===== config.mk =====
export PLATFORM = ihp-sg13g2
export DESIGN_NAME = game_control
export DESIGN_NICKNAME = d
export VERILOG_FILES = /design/src/rtl/game_control.sv
export SDC_FILE = /design/constraint.sdc
export NUM_CORES = 1
export LEC_CHECK = 0
export ABC_AREA = 1
export BUFFER_PORTS_ARGS = -buffer_cell sg13g2_buf_4
export CAP_MARGIN = 40
export CORE_ASPECT_RATIO = 1.25
export CORE_MARGIN = 25
export CORE_UTILIZATION = 55
export CTS_BUF_LIST = sg13g2_buf_16
export DETAILED_ROUTE_END_ITERATION = 16
export PLACE_DENSITY = 0.77
export SETUP_SLACK_MARGIN = 0.05
export SLEW_MARGIN = 10
export SYNTH_ARGS = -nofsm -noshare
export SYNTH_HDL_FRONTEND = slang
export SYNTH_SLANG_ARGS = --single-unit

===== constraint.sdc =====
create_clock -name clk -period 3.1 [get_ports clk]
set_input_delay 0.62 -clock clk [delete_from_list [all_inputs] [get_ports clk]]
set_output_delay 0.62 -clock clk [all_outputs]
set_load 0.01 [all_outputs]

===== src/rtl/game_control.sv =====
// Frame sequencer for the flappy-bird datapath: erase, move, collide, redraw.
// Owns flap requests, score, game-over and the draw watchdog.
module game_control #(
    parameter logic [15:0] DRAW_TIMEOUT = 16'd20000,
    parameter logic [7:0]  SCORE_MAX    = 8'd255
) (
    input  logic       clk,
    input  logic       reset,
    input  logic       go,
    input  logic       frame_tick,
    input  logic       finished_draw,
    input  logic       collision,
    input  logic       wall_wrap,
    output logic [3:0] cur_state,
    output logic       start_draw,
    output logic       plot,
    output logic       erase,
    output logic       update_pos,
    output logic       flap,
    output logic       game_reset,
    output logic [7:0] score,
    output logic       game_over,
    output logic       draw_timeout,
    output logic       frame_overrun
);

    typedef enum logic [3:0] {
        S_IDLE, S_WAIT, S_E_BIRD, S_E_TOP, S_E_BOT, S_UPDATE,
        S_CHECK, S_D_BIRD, S_D_TOP, S_D_BOT, S_OVER
    } state_e;

    function automatic logic is_draw(state_e s);
        case (s)
            S_E_BIRD, S_E_TOP, S_E_BOT,
            S_D_BIRD, S_D_TOP, S_D_BOT: return 1'b1;
            default:                    return 1'b0;
        endcase
    endfunction

    function automatic state_e next_draw(state_e s);
        case (s)
            S_E_BIRD: return S_E_TOP;
            S_E_TOP:  return S_E_BOT;
            S_E_BOT:  return S_UPDATE;
            S_D_BIRD: return S_D_TOP;
            S_D_TOP:  return S_D_BOT;
            default:  return S_WAIT;
        endcase
    endfunction

    state_e      state_q, state_d;
    logic        go_q;
    logic        tick_pending_q, tick_pending_d;
    logic        flap_pending_q, flap_pending_d;
    logic        done_q, done_d;
    logic [15:0] cnt_q, cnt_d;
    logic [3:0]  cur_state_q, cur_state_d;
    logic        start_draw_q, start_draw_d;
    logic        plot_q, plot_d;
    logic        erase_q, erase_d;
    logic        update_pos_q, update_pos_d;
    logic        flap_q, flap_d;
    logic        game_reset_q, game_reset_d;
    logic [7:0]  score_q, score_d;
    logic        game_over_q, game_over_d;
    logic        draw_timeout_q, draw_timeout_d;
    logic        frame_overrun_q, frame_overrun_d;

    logic go_rise, in_draw, fd_ok, to_hit, pend, entering;

    always_comb begin
        state_d         = state_q;
        tick_pending_d  = tick_pending_q;
        done_d          = done_q;
        score_d         = score_q;
        draw_timeout_d  = draw_timeout_q;
        frame_overrun_d = frame_overrun_q;
        game_reset_d    = 1'b0;

        go_rise = go & ~go_q;
        in_draw = is_draw(state_q);
        // finished_draw only counts after the start pulse and once per rectangle
        fd_ok   = in_draw & finished_draw & ~start_draw_q & ~done_q;
        to_hit  = in_draw & ~done_q & ~fd_ok &
                  (cnt_q == DRAW_TIMEOUT - 16'd1);

        if (frame_tick && state_q != S_WAIT && state_q != S_OVER) begin
            if (tick_pending_q) frame_overrun_d = 1'b1;
            else                tick_pending_d  = 1'b1;
        end

        pend = flap_pending_q |
               (go_rise & (state_q != S_IDLE) & (state_q != S_OVER));
        flap_pending_d = pend;

        if (fd_ok) done_d = 1'b1;

        case (state_q)
            S_IDLE: begin
                if (go_rise) begin
                    state_d        = S_WAIT;
                    game_reset_d   = 1'b1;
                    score_d        = 8'd0;
                    tick_pending_d = 1'b0;
                end
            end
            S_WAIT: begin
                if (frame_tick || tick_pending_q) begin
                    state_d        = S_E_BIRD;
                    tick_pending_d = 1'b0;
                end
            end
            S_UPDATE: begin
                flap_pending_d = 1'b0;
                if (wall_wrap && score_q < SCORE_MAX)
                    score_d = score_q + 8'd1;
                state_d = S_CHECK;
            end
            S_CHECK: state_d = collision ? S_OVER : S_D_BIRD;
            S_OVER: begin
                if (go_rise) state_d = S_IDLE;
            end
            default: begin
                if (done_q || to_hit) state_d = next_draw(state_q);
                if (to_hit) draw_timeout_d = 1'b1;
            end
        endcase

        entering = (state_d != state_q);
        if (entering) done_d = 1'b0;
        cnt_d = (entering || !is_draw(state_d)) ? 16'd0 : cnt_q + 16'd1;

        case (state_d)
            S_E_BIRD, S_D_BIRD: cur_state_d = 4'd0;
            S_E_TOP,  S_D_TOP:  cur_state_d = 4'd1;
            S_E_BOT,  S_D_BOT:  cur_state_d = 4'd2;
            default:            cur_state_d = 4'd3;
        endcase

        erase_d      = (state_d == S_E_BIRD) | (state_d == S_E_TOP) |
                       (state_d == S_E_BOT);
        start_draw_d = is_draw(state_d) & entering;
        plot_d       = is_draw(state_d) & (entering | (plot_q & ~fd_ok));
        update_pos_d = (state_d == S_UPDATE);
        flap_d       = (state_d == S_UPDATE) & pend;
        game_over_d  = (state_d == S_OVER);
    end

    always_ff @(posedge clk) begin
        if (reset) begin
            state_q         <= S_IDLE;
            go_q            <= 1'b0;
            tick_pending_q  <= 1'b0;
            flap_pending_q  <= 1'b0;
            done_q          <= 1'b0;
            cnt_q           <= 16'd0;
            cur_state_q     <= 4'd3;
            start_draw_q    <= 1'b0;
            plot_q          <= 1'b0;
            erase_q         <= 1'b0;
            update_pos_q    <= 1'b0;
            flap_q          <= 1'b0;
            game_reset_q    <= 1'b0;
            score_q         <= 8'd0;
            game_over_q     <= 1'b0;
            draw_timeout_q  <= 1'b0;
            frame_overrun_q <= 1'b0;
        end else begin
            state_q         <= state_d;
            go_q            <= go;
            tick_pending_q  <= tick_pending_d;
            flap_pending_q  <= flap_pending_d;
            done_q          <= done_d;
            cnt_q           <= cnt_d;
            cur_state_q     <= cur_state_d;
            start_draw_q    <= start_draw_d;
            plot_q          <= plot_d;
            erase_q         <= erase_d;
            update_pos_q    <= update_pos_d;
            flap_q          <= flap_d;
            game_reset_q    <= game_reset_d;
            score_q         <= score_d;
            game_over_q     <= game_over_d;
            draw_timeout_q  <= draw_timeout_d;
            frame_overrun_q <= frame_overrun_d;
        end
    end

    assign cur_state     = cur_state_q;
    assign start_draw    = start_draw_q;
    assign plot          = plot_q;
    assign erase         = erase_q;
    assign update_pos    = update_pos_q;
    assign flap          = flap_q;
    assign game_reset    = game_reset_q;
    assign score         = score_q;
    assign game_over     = game_over_q;
    assign draw_timeout  = draw_timeout_q;
    assign frame_overrun = frame_overrun_q;

endmodule


===== ihp-sg13g2_excerpts/config.mk =====
# Some lines of ihp-sg13g2/config.mk
# A value set with ?= is a default, which the design's own settings replace.
export DONT_USE_CELLS += \
sg13g2_lgcp_1 \
sg13g2_sighold \
sg13g2_slgcp_1 \
sg13g2_dfrbp_2
export MIN_ROUTING_LAYER    ?= Metal2
export MAX_ROUTING_LAYER    ?= Metal5

===== ihp-sg13g2_excerpts/tech.lef =====
# Some lines of ihp-sg13g2/lef/sg13g2_tech.lef
LAYER Metal1
  TYPE ROUTING ;
  DIRECTION HORIZONTAL ;
  PITCH 0.42 ;
  WIDTH 0.16 ;
END Metal1
LAYER Metal2
  TYPE ROUTING ;
  DIRECTION VERTICAL ;
  PITCH 0.48 ;
  WIDTH 0.20 ;
END Metal2
LAYER Metal3
  TYPE ROUTING ;
  DIRECTION HORIZONTAL ;
  PITCH 0.42 ;
  WIDTH 0.20 ;
END Metal3
LAYER Metal4
  TYPE ROUTING ;
  DIRECTION VERTICAL ;
  PITCH 0.48 ;
  WIDTH 0.20 ;
END Metal4
LAYER Metal5
  TYPE ROUTING ;
  DIRECTION HORIZONTAL ;
  PITCH 0.42 ;
  WIDTH 0.20 ;
END Metal5
# Some lines of ihp-sg13g2/lef/sg13g2_stdcell.lef
SITE CoreSite
  CLASS CORE ;
  SIZE 0.48 BY 3.78 ;
END CoreSite

===== ihp-sg13g2_excerpts/setRC.tcl =====
# Some lines of ihp-sg13g2/setRC.tcl
# Resistance in kohm and capacitance in pF, per um of wire. Final timing uses extracted values instead.
set_layer_rc -layer Metal2 -resistance 2.53519E-03 -capacitance 1.69121E-04
set_layer_rc -layer Metal3 -resistance 1.54329E-03 -capacitance 1.82832E-04
set_layer_rc -layer Metal4 -resistance 6.31424E-04 -capacitance 1.66454E-04
set_layer_rc -layer Metal5 -resistance 6.84051E-04 -capacitance 8.57431E-05
set_wire_rc -signal -resistance 2.07259E-03 -capacitance 1.73072E-04
set_wire_rc -clock -resistance 2.48603E-03 -capacitance 1.44812E-04

===== ihp-sg13g2_excerpts/cells.lib =====
/* An excerpt, not the whole library; the values are those that the flow read. Cells: for some kinds
   of gate, the type with the most total area after synthesis (run 1). Some cells of the worst setup
   path after layout (run 1) are included. Delay tables are given for some arcs of that path, cut to
   the rows and columns near its slews and loads. Everything else is left out. */
/* ihp-sg13g2/lib/sg13g2_stdcell_typ_1p20V_25C.lib */
library (sg13g2_stdcell_typ_1p20V_25C) {
  delay_model : table_lookup;
  capacitive_load_unit (1,pf);
  leakage_power_unit : "1pW";
  time_unit : "1ns";
  voltage_unit : "1V";
  nom_temperature : 25;
  nom_voltage : 1.2;
  operating_conditions (sg13g2_stdcell_typ_1p20V_25C) {
    process : 1;
    temperature : 25;
    voltage : 1.2;
  }
  lu_table_template (TIMING_DELAY_7x7ds1) {
    variable_1 : input_net_transition;
    variable_2 : total_output_net_capacitance;
  }
  cell (sg13g2_a21oi_1) {
    area : 9.072;
    cell_leakage_power : 114.477;
    pin (Y) {
      direction : "output";
      function : "!((A1*A2)+B1)";
    }
    pin (A1) {
      direction : "input";
      capacitance : 0.00301392;
      rise_capacitance : 0.00298592;
      fall_capacitance : 0.00304192;
    }
    pin (A2) {
      direction : "input";
      capacitance : 0.00304949;
      rise_capacitance : 0.00309582;
      fall_capacitance : 0.00300316;
    }
    pin (B1) {
      direction : "input";
      capacitance : 0.00287829;
      rise_capacitance : 0.0029488;
      fall_capacitance : 0.00280779;
    }
  }
  cell (sg13g2_buf_1) {
    area : 7.2576;
    pin (X) {
      direction : "output";
      function : "A";
      timing () {
        related_pin : "A";
        timing_sense : positive_unate;
        timing_type : combinational;
        cell_rise (TIMING_DELAY_7x7ds1) {
          index_1 ("0.0966, 0.174");
          index_2 ("0.001, 0.0234, 0.039");
          values ( \
            "0.0829743, 0.149228, 0.192875", \
            "0.103788, 0.170779, 0.214343" \
          );
        }
      }
    }
    pin (A) {
      direction : "input";
      capacitance : 0.00226339;
      rise_capacitance : 0.00229273;
      fall_capacitance : 0.00223405;
    }
  }
  cell (sg13g2_dfrbpq_1) {
    area : 48.9888;
    cell_leakage_power : 510.516;
    pin (Q) {
      direction : "output";
      function : "IQ";
    }
    pin (CLK) {
      direction : "input";
      capacitance : 0.00276968;
      rise_capacitance : 0.00296935;
      fall_capacitance : 0.00253673;
    }
    pin (D) {
      direction : "input";
      capacitance : 0.00141962;
      rise_capacitance : 0.00140953;
      fall_capacitance : 0.00142972;
    }
    pin (RESET_B) {
      direction : "input";
      capacitance : 0.00508666;
      rise_capacitance : 0.00509659;
      fall_capacitance : 0.00507838;
    }
    ff (IQ,IQN) {
      clear : "RESET_B'";
      clocked_on : "CLK";
      next_state : "D";
    }
  }
  cell (sg13g2_nand2_1) {
    area : 7.2576;
    cell_leakage_power : 81.2456;
    pin (Y) {
      direction : "output";
      function : "!(A*B)";
      timing () {
        related_pin : "B";
        timing_sense : negative_unate;
        timing_type : combinational;
        cell_rise (TIMING_DELAY_7x7ds1) {
          index_1 ("0.0186, 0.0966");
          index_2 ("0.001, 0.0234");
          values ( \
            "0.0264791, 0.090237", \
            "0.0522366, 0.133473" \
          );
        }
      }
    }
    pin (A) {
      direction : "input";
      capacitance : 0.00288593;
      rise_capacitance : 0.00292764;
      fall_capacitance : 0.00284422;
    }
    pin (B) {
      direction : "input";
      capacitance : 0.00297812;
      rise_capacitance : 0.00309603;
      fall_capacitance : 0.0028602;
    }
  }
  cell (sg13g2_nand2_2) {
    area : 10.8864;
    pin (Y) {
      direction : "output";
      function : "!(A*B)";
      timing () {
        related_pin : "B";
        timing_sense : negative_unate;
        timing_type : combinational;
        cell_fall (TIMING_DELAY_7x7ds1) {
          index_1 ("0.0186, 0.0966");
          index_2 ("0.001, 0.0468");
          values ( \
            "0.0335398, 0.133185", \
            "0.0573555, 0.170153" \
          );
        }
      }
    }
    pin (A) {
      direction : "input";
      capacitance : 0.00559162;
      rise_capacitance : 0.00568422;
      fall_capacitance : 0.00549903;
    }
    pin (B) {
      direction : "input";
      capacitance : 0.00571313;
      rise_capacitance : 0.00595231;
      fall_capacitance : 0.00547395;
    }
  }
  cell (sg13g2_nor2_1) {
    area : 7.2576;
    cell_leakage_power : 82.9235;
    pin (Y) {
      direction : "output";
      function : "!(A+B)";
    }
    pin (A) {
      direction : "input";
      capacitance : 0.00304068;
      rise_capacitance : 0.00301218;
      fall_capacitance : 0.00306918;
    }
    pin (B) {
      direction : "input";
      capacitance : 0.00291906;
      rise_capacitance : 0.00299277;
      fall_capacitance : 0.00284534;
    }
  }
  cell (sg13g2_nor2b_1) {
    area : 9.072;
    pin (Y) {
      direction : "output";
      function : "!(A+!B_N)";
      timing () {
        related_pin : "B_N";
        timing_sense : positive_unate;
        timing_type : combinational;
        cell_fall (TIMING_DELAY_7x7ds1) {
          index_1 ("0.0186, 0.0966");
          index_2 ("0.001, 0.0234");
          values ( \
            "0.0589287, 0.112919", \
            "0.0923238, 0.147495" \
          );
        }
      }
    }
    pin (A) {
      direction : "input";
      capacitance : 0.00292348;
      rise_capacitance : 0.00299738;
      fall_capacitance : 0.00284958;
    }
    pin (B_N) {
      direction : "input";
      capacitance : 0.00226593;
      rise_capacitance : 0.00229613;
      fall_capacitance : 0.00223574;
    }
  }
  cell (sg13g2_nor3_2) {
    area : 16.3296;
    pin (Y) {
      direction : "output";
      function : "!(A+B+C)";
      timing () {
        related_pin : "B";
        timing_sense : negative_unate;
        timing_type : combinational;
        cell_rise (TIMING_DELAY_7x7ds1) {
          index_1 ("0.0186, 0.0966");
          index_2 ("0.001, 0.0468");
          values ( \
            "0.0646975, 0.269395", \
            "0.0892436, 0.298488" \
          );
        }
      }
    }
    pin (A) {
      direction : "input";
      capacitance : 0.00575969;
      rise_capacitance : 0.00569391;
      fall_capacitance : 0.00582547;
    }
    pin (B) {
      direction : "input";
      capacitance : 0.0057518;
      rise_capacitance : 0.00575015;
      fall_capacitance : 0.00575344;
    }
    pin (C) {
      direction : "input";
      capacitance : 0.00557185;
      rise_capacitance : 0.00574315;
      fall_capacitance : 0.00540054;
    }
  }
  cell (sg13g2_xnor2_1) {
    area : 14.5152;
    cell_leakage_power : 194.767;
    pin (Y) {
      direction : "output";
      function : "!(A^B)";
    }
    pin (A) {
      direction : "input";
      capacitance : 0.00562179;
      rise_capacitance : 0.00565498;
      fall_capacitance : 0.0055886;
    }
    pin (B) {
      direction : "input";
      capacitance : 0.00508831;
      rise_capacitance : 0.00510961;
      fall_capacitance : 0.00506701;
    }
  }
}

## The excerpt's cells in the synthesized netlist (run 1)

Instances and area:

| library cell | number | total area (um^2) |
|---|---|---|
| dfrbpq_1 | 43 | 2,106.5 |
| nand2_1 | 44 | 319.3 |
| nor2_1 | 33 | 239.5 |
| a21oi_1 | 26 | 235.9 |
| xnor2_1 | 16 | 232.2 |
| nor3_2 | 12 | 196.0 |
| nand2_2 | 17 | 185.1 |
| nor2b_1 | 8 | 72.6 |
| buf_1 | 4 | 29.0 |
| types not in the excerpt (20) | 103 | 952.6 |
| all cells | 306 | 4,568.7 |

## Slew, load and delay along the final worst setup path (run 1)

With extracted wires. A load is pins plus wire; the timer also models wire resistance, so a delay can differ from the table's value at that load.

- Kind: input to register
- Input arrival: 0.6200 ns

Arc by arc:

| library cell | timing arc | edges | wire delay to the input (ns) | input slew (ns) | output load (pF) | cell delay (ns) | output arrival (ns) |
|---|---|---|---|---|---|---|---|
| buf_4 | A->X | fall->fall | 0.0000 | 0.0001 | 0.0042 | 0.0558 | 0.6758 |
| nand2_1 | B->Y | fall->rise | 0.0000 | 0.0180 | 0.0117 | 0.0566 | 0.7325 |
| nand3_1 | B->Y | rise->fall | 0.0002 | 0.0582 | 0.0066 | 0.1012 | 0.8338 |
| nor3_2 | B->Y | fall->rise | 0.0001 | 0.0822 | 0.0071 | 0.1126 | 0.9465 |
| nand2_2 | B->Y | rise->fall | 0.0000 | 0.0854 | 0.0222 | 0.1051 | 1.0516 |
| nand2_2 | A->Y | fall->rise | 0.0002 | 0.0820 | 0.0154 | 0.0624 | 1.1142 |
| nand2_1 | A->Y | rise->fall | 0.0000 | 0.0531 | 0.0069 | 0.0672 | 1.1815 |
| nor2b_1 | B_N->Y | fall->fall | 0.0000 | 0.0556 | 0.0063 | 0.0876 | 1.2692 |
| nor2b_2 | A->Y | fall->rise | 0.0000 | 0.0333 | 0.0276 | 0.1151 | 1.3843 |
| nor2_2 | B->Y | rise->fall | 0.0004 | 0.1286 | 0.0181 | 0.0846 | 1.4694 |
| nand2_2 | A->Y | fall->rise | 0.0001 | 0.0586 | 0.0079 | 0.0417 | 1.5112 |
| nand3_1 | A->Y | rise->fall | 0.0000 | 0.0486 | 0.0087 | 0.1021 | 1.6134 |
| nor2_2 | B->Y | fall->rise | 0.0001 | 0.0956 | 0.0376 | 0.1748 | 1.7883 |
| buf_1 | A->X | rise->rise | 0.0004 | 0.1709 | 0.0328 | 0.1959 | 1.9846 |
| buf_1 | A->X | rise->rise | 0.0003 | 0.1397 | 0.0372 | 0.1995 | 2.1844 |
| nor3_1 | C->Y | rise->fall | 0.0003 | 0.1573 | 0.0052 | 0.0738 | 2.2585 |

- Data arrival time: 2.2585 ns
- Data required time: 3.1349 ns
- Setup slack: 0.8764 ns

==> results of run 1 <==
[registers in the layout (all words and copies together), names as in the netlist]
register,flops
game_reset,1
frame_overrun,1
go_q,1
plot,1
start_draw,1
done_q,1
score,8
flap_pending_q,1
cnt_q,16
tick_pending_q,1
flap,1
erase,1
update_pos,1
game_over,1
cur_state,2
draw_timeout,1
state_q,4
[final timing paths]
path	start	endpoint	slack [ns]	depth (start not counted)
worst max-delay path	finished_draw	cnt_q[4]	0.88	16
worst min-delay path	score[7]	score[7]	0.30	2
worst max register to register	state_q[2]	cnt_q[4]	0.99	13
worst min register to register	score[7]	score[7]	0.30	2
[per-layer routing]
layer	part of all wire, %	GRT usage (%)	up-vias
Metal4	3.0	0	0
Metal2	61	17.3	892
Metal3	36	7.00	42
Metal5	0	0	-
Metal1	-	-	1129
[area by class of cell]
class	instances	area (µm²)
clock buffer	9	408
clock inverter	5	27.2
fill	394	2330
inverter	33	189
multi-input combinational	219	2110
sequential	43	2110
tie	45	327
timing repair buffer	33	421
[power by group through the flow]
stage                     Clock, µW  Sequential [µW]  Combinational, µW
after global routing            635              775                119
after CTS                       613              774                105
final                           603              774                106
after detailed placement          0              780                104
after global placement            0              779                102
after floorplan                   0              779               80.4
[stage by stage]
step | util, % | area (µm²) | std cells
after floorplan | - | 4880 | 349
after global placement | 65.1 | 5160 | 373
after detailed placement | 65.1 | 5160 | 373
after CTS | 70.6 | 5590 | 387
after global routing | 70.6 | 5590 | 387
final | 70.6 | 5590 | 387
[cell usage in the layout (no fill, tap or decap), types with 2 or more instances in the layout]
cell,Yosys,layout
buf_4,1,25
buf_1,4,8
nand2b_1,3,3
nand3b_1,2,2
inv_2,2,2
nor2_1,33,33
o21ai_1,4,4
tielo,1,2
nor2b_2,2,2
nor2_2,12,12
nand3_1,17,17
nor3_2,12,12
dfrbpq_1,43,43
xnor2_1,16,16
nor4_1,2,2
nand2_2,17,17
nor2b_1,8,8
buf_16,1,9
inv_1,30,35
tiehi,1,43
nand2_1,44,44
a21oi_1,26,26
nor3_1,18,18
[cells by family after synthesis]
kind of cell,after synthesis,share of synthesized area (%)
compound gates,31,6.27
xor+xnor,16,5.08
buf+inv,42,7.31
flops,43,46.1
other cells,2,0.318
simple gates,172,34.9
[worst min-delay path: stages, from the launching register on]
cell and delay (ns):
dfrbpq_1 0.18, a21oi_1 0.05, nor3_1 0.04
==> reports/metrics.cfg, run 1 <==
[yosys]
synth_most_common_cell=nand2_1
synth_top_area_share_pct=46.1
yosys.area.top_type=dfrbpq_1
syn_area_um2=4570
yosysUniqueCellTypes=29
synthTopCellsByCount=44 x nand2_1, 43 x dfrbpq_1, 33 x nor2_1
ys_seq_area_share_pct=46.1
syn_inst=306
synth_ff_type=dfrbpq_1
synth_seq_cells=43
synth.area.top_cells=dfrbpq_1 46%, nand2_1 7.0%, nor2_1 5.2%
postSynthAreaPerCell_um2=14.9
yosysWarnings=1

[drt]
wl_metal4_um=238
wl_metal3_mm=2.81
wl_mm=7.88
metal2_length_mm=4.83
wl_per_cell_um=20.4
firstDrtPassIters=4
antenna_left=0
viasPerCell=5.33
drc=0
vias=2063
drtIter0Drc=177

[status]
status=finished clean

[grt]
grt_pass1_vias=2048
grt_start_max_net_pins=9
antenna_found_initial=0
grt_remaining_overflow=0
grt_pass1_wl_mm=13.0
globalRouteTotalUtil_pct=5.77

[floorplanning]
tap-cell-count=0
placementRows=26
core_um2=7930
dieArea_um2=20000
initial_core_util_pct=57.6
fp.dieH_um=152
die_w_um=132
ioPinCount=28

[timing]
holdWs_ns=0.300
rsz0062_at_grt=no
fin_crit_sh_pct=71.7
hold_viol_final=0
finalSetupViolations=0
worst_slack_ns=0.876
relSlewSlack_pct=87.8
fin_skew_ns=0.00451
tightestPinTransition_ns=0.305
finalMaxSlewViolations=0
drv_fanout=0
fin_crit_ns=2.22
max_freq_mhz=450
tns_ns=0

[clock_tree]
postCtsSetupRepairBufs=0
numCtsBuffers=9
cts_sinks=43
cts_tree=done
ctsHoldBuffers=0
cts.root.buffer_cell=buf_16
htreeDepth=3
clkTransAtPathRegs_ns=0.02
clk_latency_ns=0.16
cts_buffer_depth=2
post_cts_resized=0

[placed_design]
pre_cts_ws_ns=0.765
gp_congestion=0.480
io_buffer_count=25
dp_hpwl_mm=6.21

[layout]
nNetsFinal=391
drive_gt1_share_pct=21.2
num_antenna_cells=0
area_growth_pct=22.4

[worst_setup_path]
cp.required_ns=3.13
path_common_cell=nand2_2
cp_num_buf_inv=3
start_kind=input port
crit_path_top_delay_cell=buf_1
path_cells=buf_4 > nand2_1 > nand3_1 > nor3_2 > nand2_2 > nand2_2 > nand2_1 > nor2b_1 > nor2b_2 > nor2_2 > nand2_2 > nand3_1 > nor2_2 > buf_1 > buf_1 > nor3_1
arrival_ns=2.26
path_delay_family=simple AND/OR/NAND/NOR gates
end_kind=register
path_max_fanout=7
worstSetupPathType=input port to register
max_stage_delay_ns=0.20

[power_and_ir_drop]
p_seq_share_pct=52.2
finalPower_uw=1480
vdd_drop_max_v=0.00352
p_int_uw=1230
powerDensity_nw_per_um2=265
power_frac_comb_pct=7.2
leakage_uw=0.178
netSwitchingFraction_pct=17.1
p_sw_uw=253
p_clk_share_pct=40.6

[min_path]
worst_hold_path_type=register to register

[flow_run]
cap_violations=0

Note: power is estimated with default switching activity, not from simulation.
==> run 2, diff against run 1 <==
==> constraint.sdc (replaced) <==
create_clock -name clk -period 2.1 [get_ports clk]
set_input_delay 0.42 -clock clk [delete_from_list [all_inputs] [get_ports clk]]
set_output_delay 0.42 -clock clk [all_outputs]
set_load 0.01 [all_outputs]
==> reports/metrics.cfg, run 2 (synthesis results as in run 1) <==
[status]
status=finished clean

[floorplanning]
core_um2=7930  ; unchanged
die_w_um=132  ; unchanged
dieArea_um2=20000  ; unchanged
initial_core_util_pct=57.6  ; unchanged
ioPinCount=28  ; unchanged
placementRows=26  ; unchanged
tap-cell-count=0  ; unchanged
fp.dieH_um=152  ; unchanged

[drt]
drc=0  ; unchanged
viasPerCell=5.23  ; -1.9%
wl_metal3_mm=2.76  ; -1.7%
vias=2029  ; -1.6%
wl_metal4_um=167  ; -30%
wl_per_cell_um=19.8  ; -3.0%
metal2_length_mm=4.74  ; -2.0%
wl_mm=7.66  ; -2.7%
drtIter0Drc=162  ; -8.5%
antenna_left=0  ; unchanged
firstDrtPassIters=4  ; unchanged

[grt]
antenna_found_initial=0  ; unchanged
globalRouteTotalUtil_pct=5.70  ; -0.064 points
grt_pass1_vias=2126  ; +3.8%
grt_start_max_net_pins=9  ; unchanged
grt_pass1_wl_mm=12.9  ; -0.39%
grt_remaining_overflow=0  ; unchanged

[layout]
largest_reg_flops=16  ; unchanged
nNetsFinal=392  ; +0.26%
top_register=cnt_q
layout_common_cells=44 x nand2_1, 43 x dfrbpq_1, 43 x tiehi, 35 x inv_1, 33 x nor2_1
fillers=398  ; +1.0%
drive_gt1_share_pct=21.9  ; +0.72 points
final_common_cell=nand2_1
area_growth_pct=22.8
num_antenna_cells=0  ; unchanged

[worst_setup_path]
end_kind=register
arrival_ns=1.92  ; -0.34 ns
worstSetupPathType=register to register
path_cells=inv_2 > nand2_2 > a21oi_2 > nor2_2 > nor2_2 > nand2_2 > nand2_2 > nand2_1 > nor2b_1 > nor2b_2 > nor2_2 > nand2_2 > nand3_1 > nor2_2 > buf_2 > nor3_1
path_max_fanout=8  ; +1
cp.required_ns=2.14  ; -0.99 ns
reg2regPathDepth=16  ; +3
max_stage_delay_ns=0.24  ; +0.04 ns
start_kind=register
crit_path_top_delay_cell=dfrbpq_1

[timing]
drv_fanout=0  ; unchanged
relSlewSlack_pct=88.6  ; +0.77 points
rsz0062_at_grt=no
tightestPinTransition_ns=0.285  ; -0.0193 ns
fin_skew_ns=0.00220  ; -0.00231 ns
hold_viol_final=0  ; unchanged
fin_crit_sh_pct=89.5
finalSetupViolations=0  ; unchanged
fin_crit_ns=1.88
finalMaxSlewViolations=0  ; unchanged
max_freq_mhz=532
tns_ns=0  ; unchanged

[power_and_ir_drop]
leakage_uw=0.174  ; -2.3%
finalPower_uw=2190  ; +48%
powerDensity_nw_per_um2=391  ; +47%
vdd_drop_max_v=0.00496  ; +41%

[clock_tree]
cts.root.buffer_cell=buf_16
htreeDepth=3  ; unchanged
clkTransAtPathRegs_ns=0.02  ; about the same
cts_buffer_depth=2  ; unchanged
cts_sinks=43  ; unchanged
clk_latency_ns=0.16  ; about the same
cts_tree=done
numCtsBuffers=9  ; unchanged

[min_path]
holdPathStages=2  ; unchanged
worst_hold_path_type=register to register

[placed_design]
io_buffer_count=25  ; unchanged
dp_hpwl_mm=6.06  ; -2.3%
gp_congestion=0.486  ; +1.2%

[flow_run]
cap_violations=0  ; unchanged

==> run 2: changes by cell type in the layout (fill, tap and decap cells not counted) <==
cell    change
buf_1       -1
buf_2       +2
nor3_1      -1
nor3_2      +1
==> run 2: worst paths after layout <==
| kind | slack (ns) | from | to |
|---|---|---|---|
| setup / recovery | 0.22 | state_q[3] | cnt_q[7] |
| setup reg to reg | 0.22 | state_q[3] | cnt_q[7] |
| hold / removal | 0.30 | score[7] | score[7] |
| hold reg to reg | 0.30 | score[7] | score[7] |
==> run 2: repair_timing <==
item	4_1_cts	5_1_grt
resized for setup	0	2
hold endpoints to repair	0	0
setup buffers	0	0
hold buffers	0	0
endpoints found under the setup margin	0	14
==> run 2: worst max-delay path, delay by kind of cell (launching register included) <==
kind	cells	cell delay (ns)
and+or+nand+nor	13	1.11
buffers and inverters	2	0.30
DFF	1	0.24
AOI/OAI and AO/OA	1	0.09
==> run 2: metrics by stage <==
step	cell area (µm²)	cells	worst slack (ns)	hold WS [ns]	utilization, %
after global placement	5170	374	0.180	0.290	65.2
after detailed placement	5170	374	0.176	0.291	65.2
after CTS	5600	388	0.213	0.299	70.7
after floorplan	4880	349	0.490	0.282	-
final	5610	388	0.220	0.300	70.8
after global routing	5610	388	0.0463	0.326	70.8
==> run 2: layer usage <==
| layer | up-vias | GRT usage [%] | share of wire (%) |
|---|---|---|---|
| Metal1 | 1128 | - | - |
| Metal2 | 870 | 16.4 | 62 |
| Metal3 | 29 | 7.44 | 36 |
| Metal4 | 2 | 0 | 2.2 |
| Metal5 | - | 0 | 0.039 |
==> run 2: report_power, final <==
part | internal, µW | switching, µW
sequential | 1130 | 10.4
clock | 629 | 264
combinational | 56.0 | 102
==> run 2: final cells by class <==
| cell class | count | area (µm²) | share of cell area [%] |
|---|---|---|---|
| clock inverters | 5 | 27.2 | 0.485 |
| tie cells | 45 | 327 | 5.82 |
| flip-flops and latches | 43 | 2110 | 37.5 |
| multi-input cells | 219 | 2120 | 37.8 |
| inverters | 33 | 189 | 3.36 |
| repair buffers | 34 | 432 | 7.70 |
| clock buffers | 9 | 408 | 7.28 |
==> run 3, diff against run 2 <==
--- a/config.mk
+++ b/config.mk
@@ -13,6 +13,7 @@
 export CORE_UTILIZATION = 55
 export CTS_BUF_LIST = sg13g2_buf_16
 export DETAILED_ROUTE_END_ITERATION = 16
+export GPL_TIMING_DRIVEN = 0
 export PLACE_DENSITY = 0.77
 export SETUP_SLACK_MARGIN = 0.05
 export SLEW_MARGIN = 10
==> reports/metrics.cfg, run 3 (synthesis results as in run 1) <==
[status]
status=finished clean

[drt]
drtIter0Drc=158  ; -2.5%
vias=2120  ; +4.5%
firstDrtPassIters=4  ; unchanged
wl_per_cell_um=19.3  ; -2.2%
wl_mm=7.85  ; +2.4%
viasPerCell=5.22  ; -0.15%
antenna_left=0  ; unchanged
drc=0  ; unchanged

[clock_tree]
clk_latency_ns=0.16  ; about the same
cts.root.buffer_cell=buf_16
ctsHoldBuffers=0  ; unchanged
htreeDepth=3  ; unchanged
cts_tree=done
cts_sinks=43  ; unchanged
numCtsBuffers=9  ; unchanged
clkTransAtPathRegs_ns=0.02  ; about the same
cts_buffer_depth=2  ; unchanged

[grt]
grt_remaining_overflow=0  ; unchanged
grt-busiest-layer=Metal2
metal3_usage_pct=7.26  ; -0.18 points
grt_pass1_wl_mm=12.8  ; -1.5%
grt_start_max_net_pins=9  ; unchanged
antenna_found_initial=0  ; unchanged
globalRouteTotalUtil_pct=5.67  ; -0.030 points
metal4_usage_pct=0  ; unchanged
use_metal2_pct=16.5  ; +0.090 points
grt_pass1_vias=2108  ; -0.85%

[layout]
final_common_cell=tiehi
area_growth_pct=28.6
fillers=378  ; -5.0%
top_register=cnt_q
regArea_um2=2110  ; about the same
fin_util_pct=74.2  ; +3.4 points
finalNonFillerCells=406  ; +4.6%
nNetsFinal=410  ; +4.6%
largest_reg_flops=16  ; unchanged
layout_common_cells=43 x tiehi, 42 x dfrbpq_1, 41 x nand2_1, 35 x inv_1, 32 x nor2_1
fin_area_um2=5880  ; +4.8%
num_antenna_cells=0  ; unchanged
multiInputGateArea_um2=2150  ; +1.5%
drive_gt1_share_pct=24.1  ; +2.2 points

[worst_setup_path]
timing.rr.end=cnt_q[1]
path_delay_family=simple AND/OR/NAND/NOR gates
end_kind=register
max_stage_delay_ns=0.22  ; -0.02 ns
cp_num_buf_inv=6  ; +4
reg2regPathDepth=17  ; +1
worstSetupPathType=register to register
path_max_fanout=8  ; unchanged
crit_path_top_delay_cell=dfrbpq_2
path_cells=inv_2 > nand2_2 > nor3_2 > buf_2 > buf_4 > nor4_2 > nand2_2 > nand2_2 > nor2b_1 > nor2b_1 > nand2_1 > nor2_1 > nand3_1 > buf_8 > buf_8 > buf_4 > nor3_2
ff2ff_setup_slack_ns=0.17  ; -0.05 ns
reg2reg_from=state_q[3]
start_kind=register
path_common_cell=nand2_2
arrival_ns=1.95  ; +0.03 ns
cp.required_ns=2.13  ; about the same

[placed_design]
dp_cells=380  ; +1.6%
dp_hpwl_mm=6.05  ; -0.24%
dpl_cell_area_um2=5290  ; +2.4%
io_buffer_count=25  ; unchanged
gp_congestion=0.477  ; -1.8%
pre_cts_ws_ns=-0.120  ; -0.296 ns

[timing]
fin_crit_ns=1.93  ; +0.0486 ns
fin_skew_ns=0.00313  ; +0.000929 ns
max_freq_mhz=518  ; -2.5%
hold_viol_final=0  ; unchanged
worst_slack_ns=0.171  ; -0.0486 ns
fin_crit_sh_pct=91.8  ; +2.3 points
tightestPinTransition_ns=0.244  ; -0.0417 ns
drv_fanout=0  ; unchanged
relSlewSlack_pct=90.3  ; +1.7 points
rsz0062_at_grt=no
finalMaxSlewViolations=0  ; unchanged
finalSetupViolations=0  ; unchanged

[floorplanning]
core_um2=7930  ; unchanged
initial_core_util_pct=57.6  ; unchanged
die_w_um=132  ; unchanged
fp.dieH_um=152  ; unchanged
placementRows=26  ; unchanged
dieArea_um2=20000  ; unchanged
ioPinCount=28  ; unchanged
tap-cell-count=0  ; unchanged

[min_path]
holdPathStages=2  ; unchanged
min_to=draw_timeout
worst_hold_path_type=register to register
min_from=draw_timeout

[power_and_ir_drop]
vdd_drop_max_v=0.00772  ; +56%
leakage_uw=0.163  ; -6.0%
powerDensity_nw_per_um2=377  ; -3.6%

[flow_run]
cap_violations=0  ; unchanged

==> run 3: repair_timing <==
action	4_1_cts	5_1_grt
pin swaps	0	6
setup buffers	0	12
resized for setup	4	10
endpoints found under the setup margin	9	9
==> run 3: area by class of cell <==
cell class,instances,share of cell area (%)
sequential,43,35.9
clock inverter,5,0.463
inverter,33,3.21
buffer,9,2.62
timing repair buffer,43,8.68
clock buffer,9,6.95
multi-input combinational,219,36.6
tie,45,5.56
==> run 3: worst max-delay path by stage <==
| stage | startpoint | slack (ns) | depth (start not counted) | endpoint |
|---|---|---|---|---|
| final | state_q[3] | 0.17 | 17 | cnt_q[1] |
| after global placement | finished_draw | 0.11 | 14 | cnt_q[13] |
| after global routing | state_q[3] | 0.05 | 17 | cnt_q[15] |
| after CTS | state_q[3] | 0.09 | 14 | cnt_q[15] |
| after floorplan | finished_draw | 0.49 | 14 | cnt_q[15] |
| after detailed placement | finished_draw | -0.12 | 15 | cnt_q[15] |
==> run 3: worst register-to-register path, delay by kind of cell (launching register included) <==
kind	cells	stage delay, ns
buffers and inverters	6	0.58
flip-flops	1	0.22
AND/OR/NAND/NOR	11	1.01
==> run 3: metal layers <==
metal	routed length, µm	part of all wire [%]
Metal2	4710	60
Metal3	2810	36
Metal4	328	4.2
Metal5	0	0
==> run 3: power breakdown <==
part / internal (µW) / switching, µW / total, µW
combinational: 77.2 / 109 / 186
sequential: 1130 / 9.90 / 1140
clock: 629 / 258 / 887
==> run 3: metrics by stage <==
step	setup TNS, ns	power [µW]	hold slack [ns]
global route	0	2290	0.311
finish	0	2220	0.295
floorplan	0	1270	0.282
global placement	0	1310	0.287
detailed placement	-0.921	1320	0.291
CTS	0	2220	0.298
